**config.mk**
```make
export PLATFORM = asap7
export DESIGN_NAME = pid_ctrl_sat
export DESIGN_NICKNAME = d
export VERILOG_FILES = /design/src/rtl/pid_ctrl_sat.sv
export SDC_FILE = /design/constraint.sdc
export NUM_CORES = 2
export LEC_CHECK = 0
export ABC_AREA = 1
export BUFFER_PORTS_ARGS = -buffer_cell BUFx4_ASAP7_75t_R
export CORE_MARGIN = 1
export CORE_UTILIZATION = 60
export CORNER = WC
export CTS_BUF_LIST = BUFx8_ASAP7_75t_R
export DETAILED_ROUTE_END_ITERATION = 7
export HOLD_SLACK_MARGIN = 5.0
export PLACE_DENSITY_LB_ADDON = 0.3
export SLEW_MARGIN = 25
export SYNTH_ARGS = -nofsm -noshare
export SYNTH_HDL_FRONTEND = slang
export SYNTH_SLANG_ARGS = --single-unit
```
**constraint.sdc**
```tcl
# times in ps, capacitances in fF
create_clock -name clk -period 2650 [get_ports clk]
set_input_delay 397.5 -clock clk [delete_from_list [all_inputs] [get_ports clk]]
set_output_delay 397.5 -clock clk [all_outputs]
set_load 1 [all_outputs]
```
**src/rtl/pid_ctrl_sat.sv**
```systemverilog
// pid_ctrl_sat -- three-stage pipelined PID controller with anti-windup
// integrator clamp, runtime speed scaling and output saturation.
//
// Ports:
//   clk, rst          rising-edge clock, synchronous active-high reset
//   error             signed sample error (ERR_W)
//   error_ready       error valid this cycle; one sample per asserted cycle
//   kp, ki, kd        signed fixed-point gains (FRAC_BITS fraction bits)
//   speed_level       output scale level 0-9 (10-15 act as 9)
//   clear_integral    zero the integrator and restart derivative history
//   control_output    saturated control value (OUT_W), held between results
//   control_valid     one-cycle pulse per completed result
//   saturated         control_output was clipped for this result
module pid_ctrl_sat #(
    parameter int ERR_W     = 32,
    parameter int GAIN_W    = 16,
    parameter int FRAC_BITS = 8,
    parameter int OUT_W     = 16,
    parameter int INT_LIM   = 2**20
) (
    input  logic                    clk,
    input  logic                    rst,
    input  logic signed [ERR_W-1:0] error,
    input  logic                    error_ready,
    input  logic signed [GAIN_W-1:0] kp,
    input  logic signed [GAIN_W-1:0] ki,
    input  logic signed [GAIN_W-1:0] kd,
    input  logic [3:0]              speed_level,
    input  logic                    clear_integral,
    output logic signed [OUT_W-1:0] control_output,
    output logic                    control_valid,
    output logic                    saturated
);

    localparam int STAGES = 3;
    localparam int IW     = ERR_W + 1;          // integrator / derivative width
    localparam int SW     = ERR_W + GAIN_W + 4; // term and sum width
    localparam int XW     = SW + 5;             // scaled width (x10 headroom)

    localparam logic signed [IW:0]   LIM_P = (IW+1)'(INT_LIM);
    localparam logic signed [IW:0]   LIM_N = -LIM_P;
    localparam logic signed [XW-1:0] OMAX  = XW'(2**(OUT_W-1) - 1);
    localparam logic signed [XW-1:0] OMIN  = -OMAX - XW'(1);

    // controller state
    logic signed [IW-1:0]    integ;
    logic signed [ERR_W-1:0] err_prev;
    logic                    first;

    // pipeline
    logic [STAGES:1]         vld_pipe;
    logic signed [SW-1:0]    p_t, i_t, d_t;
    logic [3:0]              lvl1, lvl2;
    logic signed [SW-1:0]    sh2;

    // S1 combinational: clear_integral in the same cycle as a sample makes
    // that sample see a zero integrator and no derivative history.
    logic signed [IW-1:0] integ_b, integ_next, deriv;
    logic signed [IW:0]   isum;
    logic                 first_eff;

    always_comb begin
        integ_b   = clear_integral ? '0 : integ;
        first_eff = first | clear_integral;
        // one extra bit so integ + error cannot wrap before the clamp
        isum = $signed({integ_b[IW-1], integ_b}) +
               $signed({{2{error[ERR_W-1]}}, error});
        if (isum > LIM_P)
            integ_next = LIM_P[IW-1:0];
        else if (isum < LIM_N)
            integ_next = LIM_N[IW-1:0];
        else
            integ_next = isum[IW-1:0];
        if (first_eff)
            deriv = '0;
        else
            deriv = $signed({error[ERR_W-1], error}) -
                    $signed({err_prev[ERR_W-1], err_prev});
    end

    // S2 combinational: sum then floor shift
    logic signed [SW-1:0] sum2;
    always_comb begin
        sum2 = p_t + i_t + d_t;
    end

    // S3 combinational: scale by min(level,9)+1 and clip
    logic [4:0]           mult;
    logic signed [XW-1:0] scaled;
    always_comb begin
        mult   = ((lvl2 > 4'd9) ? 5'd9 : {1'b0, lvl2}) + 5'd1;
        scaled = XW'(sh2) * $signed({{SW{1'b0}}, mult});
    end

    always_ff @(posedge clk) begin
        if (rst) begin
            integ          <= '0;
            err_prev       <= '0;
            first          <= 1'b1;
            vld_pipe       <= '0;
            p_t            <= '0;
            i_t            <= '0;
            d_t            <= '0;
            lvl1           <= '0;
            lvl2           <= '0;
            sh2            <= '0;
            control_output <= '0;
            control_valid  <= 1'b0;
            saturated      <= 1'b0;
        end else begin
            vld_pipe <= {vld_pipe[STAGES-1:1], error_ready};

            if (error_ready) begin
                integ    <= integ_next;
                err_prev <= error;
                first    <= 1'b0;
            end else if (clear_integral) begin
                integ <= '0;
                first <= 1'b1;
            end

            // S1: gains and level are captured with the sample
            if (error_ready) begin
                p_t  <= SW'(kp) * SW'(error);
                i_t  <= SW'(ki) * SW'(integ_next);
                d_t  <= SW'(kd) * SW'(deriv);
                lvl1 <= speed_level;
            end

            // S2
            if (vld_pipe[1]) begin
                sh2  <= sum2 >>> FRAC_BITS;
                lvl2 <= lvl1;
            end

            // S3
            control_valid <= vld_pipe[2];
            if (vld_pipe[2]) begin
                if (scaled > OMAX) begin
                    control_output <= OMAX[OUT_W-1:0];
                    saturated      <= 1'b1;
                end else if (scaled < OMIN) begin
                    control_output <= OMIN[OUT_W-1:0];
                    saturated      <= 1'b1;
                end else begin
                    control_output <= scaled[OUT_W-1:0];
                    saturated      <= 1'b0;
                end
            end
        end
    end

endmodule
```
# Yosys cells after proc, flatten, opt, wreduce, memory -nomap -nowiden
# Index checks and enable logic that the tools add are counted.
# classes
n_addsub	5
n_mul	4
order_cmp	5
mux	12
bitwise_logic	1
n_reduce_logical	1
# ops
cell	count
$mux 33	5
$mul 16x33->49	2
$add 50x49->51	1
$add 48x49->50	1
$gt 50x16->1 const B	1
$lt 50x16->1 const B	1
$mul 44x6->50	1
$mul 16x32->48	1
$add 33x32->34	1
$gt 34x22->1 const B	1
$lt 34x21->1 const B	1
$sub 32x32->33	1
$mux 16	2
$add 4x1->5 const B	1
$gt 4x4->1 const B	1
$mux 1	4
$mux 4	1
$reduce_bool 2->1	1
$or 1x1->1	1
# word_totals
reg_bits	284
in_bits	88
output_inout_bits	18
elab_cells	41

# Depth between registers and ports, before layout
# depth
ltp_word	7
mapped_depth	57
depth_no_buf	51

# Worst setup path before layout
# No wires, ideal clock.
# synth_path
path_type	input-to-reg
start	input port error[1]
end	register d_t[46]
setup_ps	29.9
t_arrival_ps	2606.8
t_required_ps	2620.1
path_slack_ps	13.2
stages	51
path_buffers	4
path_cell_list	BUFx2 -> BUFx2 -> INVx1 -> FAx1 -> INVx1 -> FAx1 -> NAND2x1 -> AO22x1 -> OR3x1 -> NAND2x1 -> INVx1 -> OA211x2 -> AOI21x1 -> AO21x1 -> AO21x1 -> AO21x1 -> AO21x1 -> AO221x1 -> (+15 left out) -> XOR2x2 -> FAx1 -> FAx1 -> INVx1 -> FAx1 -> INVx1 -> FAx1 -> XOR2x2 -> AND2x2 -> AND2x2 -> AO221x1 -> INVx1 -> OAI21x1 -> AOI21x1 -> OAI21x1 -> AO21x1 -> XNOR2x2 -> AOI21x1
# synth_between
elab_chain_cells	3
# synth_rtl
element	line_no	rtl
from (decl)	23	input logic signed [ERR_W-1:0] error,
$sub 32x32->33	77	deriv = $signed({error[ERR_W-1], error}) -
$mux 33	74	if (first_eff)
$mul 16x33->49	126	d_t <= SW'(kd) * SW'(deriv);
to (signal assigned)	126	
to (decl)	52	logic signed [SW-1:0] p_t, i_t, d_t;
# No other way between the ends.
# A chain may end at the register's enable or synchronous reset.

# Worst setup path after layout
# layout_path
start	input port clear_integral
end	register i_t[47]
# layout_between
elab_chain_cells	6
elab_cells_between_ends	7
cone_classes	add/sub: 1; mul: 1; order compare: 2; mux: 3
# layout_rtl
element	line_no	rtl
from (decl)	29	input logic clear_integral,
$mux 33 (*)	--	
$add 33x32->34 (*)	66	isum = $signed({integ_b[IW-1], integ_b}) +
$lt 34x21->1	70	else if (isum < LIM_N)
$mux 33	70	
$mux 33 (*)	68	if (isum > LIM_P)
$mul 16x33->49 (*)	125	i_t <= SW'(ki) * SW'(integ_next);
to (signal assigned)	125	
to (decl)	52	
# Mark *: on every way between the ends. The rest lies on a longest branch, timed or not.

==> results.sh <==
export IMPL_postRouteAntennaNets=0
export IMPL_relSlewSlack=0.265
export IMPL_cp_data_arrival_time_ps=2632
export IMPL_fin_hold_ws_ps=78.3
export IMPL_cp_top_family="simple AND/OR/NAND/NOR gates"
export IMPL_register_area_um2=81.4
export IMPL_antennaDiodeCount=0
export IMPL_synth_area_um2=1080
export IMPL_syn_num_nets=11500
export IMPL_cts_buffer_depth=3
export IMPL_fin_ws_ps=117
export IMPL_grt_max_degree=79
export IMPL_htree_levels=2
export IMPL_gp_congestion=0.663
export IMPL_io_pins=106
export IMPL_async_flop_share=0
export IMPL_dieWidth_um=44.4
export IMPL_port_buffers=105
export IMPL_yosysWarnings=1
export IMPL_cts_buffers=39
export IMPL_crit_type="input pin to flip-flop"
export IMPL_cts_tree="built"
export IMPL_tightest_slew_ps=235
export IMPL_drt_vias_per_instance=7.44
export IMPL_synth_area_top_cells="FAx1 25%, XOR2x2 12%, INVx1 10%"
export IMPL_r2r_slack_ps=372
export IMPL_post_place_ws_ps=16.2
export IMPL_max_cap_violations=0
export IMPL_drt_m2_wl_um=7570
export IMPL_wl_m3_um=12900
export IMPL_initial_core_util=0.605
export IMPL_gr_usage_all_layers=0.157
export IMPL_fin_skew_ps=13.1
export IMPL_post_cts_setup_buffers=0
export IMPL_n_fill_cell=9597
export IMPL_min_period_ps=2533
export IMPL_power_mw=2.51
export IMPL_die_h_um=44.4
export IMPL_drive_above_1_share=0.284
export IMPL_fin_setup_tns_ps=0
export IMPL_endpoint_kind="flip-flop"
export IMPL_wl_per_cell_um=2.47
export IMPL_slowest_stage="FAx1"
export IMPL_max_stage_delay_ps=159
export IMPL_multi_input_area_um2=857
export IMPL_dr_wl_m4_um=4100
export IMPL_drc=0
export IMPL_peakVddDrop_uv=3470
export IMPL_grt_pass1_wl_um=39400
export IMPL_cellLeakagePower_nw=12300
export IMPL_clk_latency_ps=134
export IMPL_powerDensity_nw_per_um2=2310
export IMPL_ys_seq_area_frac=0.0753
export IMPL_r2r_start="err_prev[0]"
export IMPL_globalRoute_totalOverflow=0
export IMPL_synth_top_area_frac=0.249
export IMPL_dr_pass1_iters=7
export IMPL_drt_iter0_markers=1789
export IMPL_grt_pass1_vias=73600
export IMPL_required_ps=2749
export IMPL_critical_path_peak_fanout=23
export IMPL_startpoint="clear_integral"
export IMPL_start_kind="input pin"
export IMPL_core_um2=1790
export IMPL_worst_path_most_repeated_cell="AOI21x1"
export IMPL_clk_pin_slew_worst_paths_ps=23
export IMPL_yosysMostFrequentCell="INVx1"
export IMPL_die_area_um2=1970
export IMPL_fin_cells=10300
export IMPL_hold_viol=0
export IMPL_hp_class="flip-flop to flip-flop"
export IMPL_hold_buffers=0
export IMPL_place_hpwl_um=21200
export IMPL_synth_common_cells="2,458 x INVx1, 1,319 x FAx1, 1,103 x AND2x2, 800 x XOR2x2, 746 x NOR2x1"
export IMPL_num_rows=156
export IMPL_syn_to_final_growth_pct=0.724
export IMPL_crit_buf_inv=10
export IMPL_finalNetCount=11300
export IMPL_ys_types=43
export IMPL_ys_ff_latch=279
export IMPL_synth_flop_cell="DFFHQNx1"
export IMPL_fmax_mhz=395
export IMPL_vias=76400
export IMPL_cts_sinks=279
export IMPL_maxSlewViolCount=0
export IMPL_root_buffer="BUFx8"
export IMPL_holdCritStartpoint="sh2[0]"
export IMPL_outcome="finished, final reports clean"
export IMPL_setup_viol=0
export IMPL_synth_area_leader_cell="FAx1"
export IMPL_syn_area_per_cell_um2=0.107
export IMPL_dp_cells=10200
export IMPL_ctsResizeCount=0
export IMPL_syn_inst=10100
export IMPL_rsz0062_at_grt="false"
export IMPL_min_period_over_period=0.956
export IMPL_wl_um=25300
[cells in the final DEF (no fill, tap or decap), types with 21 or more instances in the layout]
cell type,Yosys,layout
INVx1,2458,2461
DFFHQNx1,279,278
AO21x1,513,512
NAND2x1,690,690
NAND2x2,21,21
OAI21x1,165,165
FAx1,1319,1319
OR2x2,30,30
AO32x1,30,30
BUFx4,0,104
OA21x2,331,331
XOR2x2,800,800
AOI21x1,280,280
NOR2x1,746,746
AO221x1,36,36
XNOR2x2,110,110
NAND3x1,57,57
AND3x1,400,400
MAJx2,73,73
BUFx8,0,45
AND2x2,1103,1103
BUFx2,446,55
OR3x1,29,29
NOR2x2,36,36
[metal layers]
| metal | global-route usage | part of all wire | up-vias |
|---|---|---|---|
| M1 | - | - | 26400 |
| M2 | 0.351 | 0.30 | 43300 |
| M3 | 0.332 | 0.51 | 6062 |
| M4 | 0.0532 | 0.16 | 558 |
| M5 | 0.0271 | 0.030 | 17 |
| M6 | 0.000688 | 0.0012 | 0 |
| M7 | 0 | 0 | - |
[cell type report]
| class | instances | area share |
|---|---|---|
| clock buffer | 45 | 0.00724 |
| sequential | 279 | 0.0748 |
| tap | 391 | 0.0105 |
| timing repair buffer | 199 | 0.0187 |
| clock inverter | 25 | 0.00184 |
| inverter | 2469 | 0.0995 |
| multi-input combinational | 6857 | 0.787 |
[registers in the layout, summed over array words and instances, names as in the netlist, 2 cells and up]
| name | cells |
|---|---|
| lvl2 | 4 |
| control_output | 16 |
| vld_pipe | 2 |
| integ | 33 |
| i_t | 45 |
| sh2 | 43 |
| p_t | 48 |
| err_prev | 32 |
| d_t | 49 |
| lvl1 | 4 |
[kinds of logic (layout without fill, tap and decap cells)]
logic type / count (synthesis) / in the layout / synth area share
compound gates: 1400 / 1400 / 0.135
xor+xnor: 915 / 915 / 0.136
fa+ha+maj: 1392 / 1392 / 0.258
buf+inv: 2922 / 2738 / 0.132
flops: 279 / 279 / 0.0753
simple gates: 3150 / 3150 / 0.264
[per-stage QoR]
stage | utilization | area (um2)
after floorplan | - | 1080
after global placement | 0.602 | 1070
after detailed placement | 0.603 | 1080
after CTS | 0.608 | 1090
after global routing | 0.609 | 1090
final | 0.609 | 1090
[worst paths after layout]
| check | end | cells after the start |
|---|---|---|
| setup / recovery | i_t[47] | 49 |
| hold / removal | sh2[0] | 1 |
| setup reg to reg | d_t[46] | 49 |
| hold reg to reg | sh2[0] | 1 |
[power breakdown]
group	switching [mW]	internal [mW]	leakage [nW]
combinational	1.22	1.04	11300
sequential	0.00892	0.143	785
clock	0.0427	0.0477	174
Note: power is estimated with default switching activity, not from simulation.
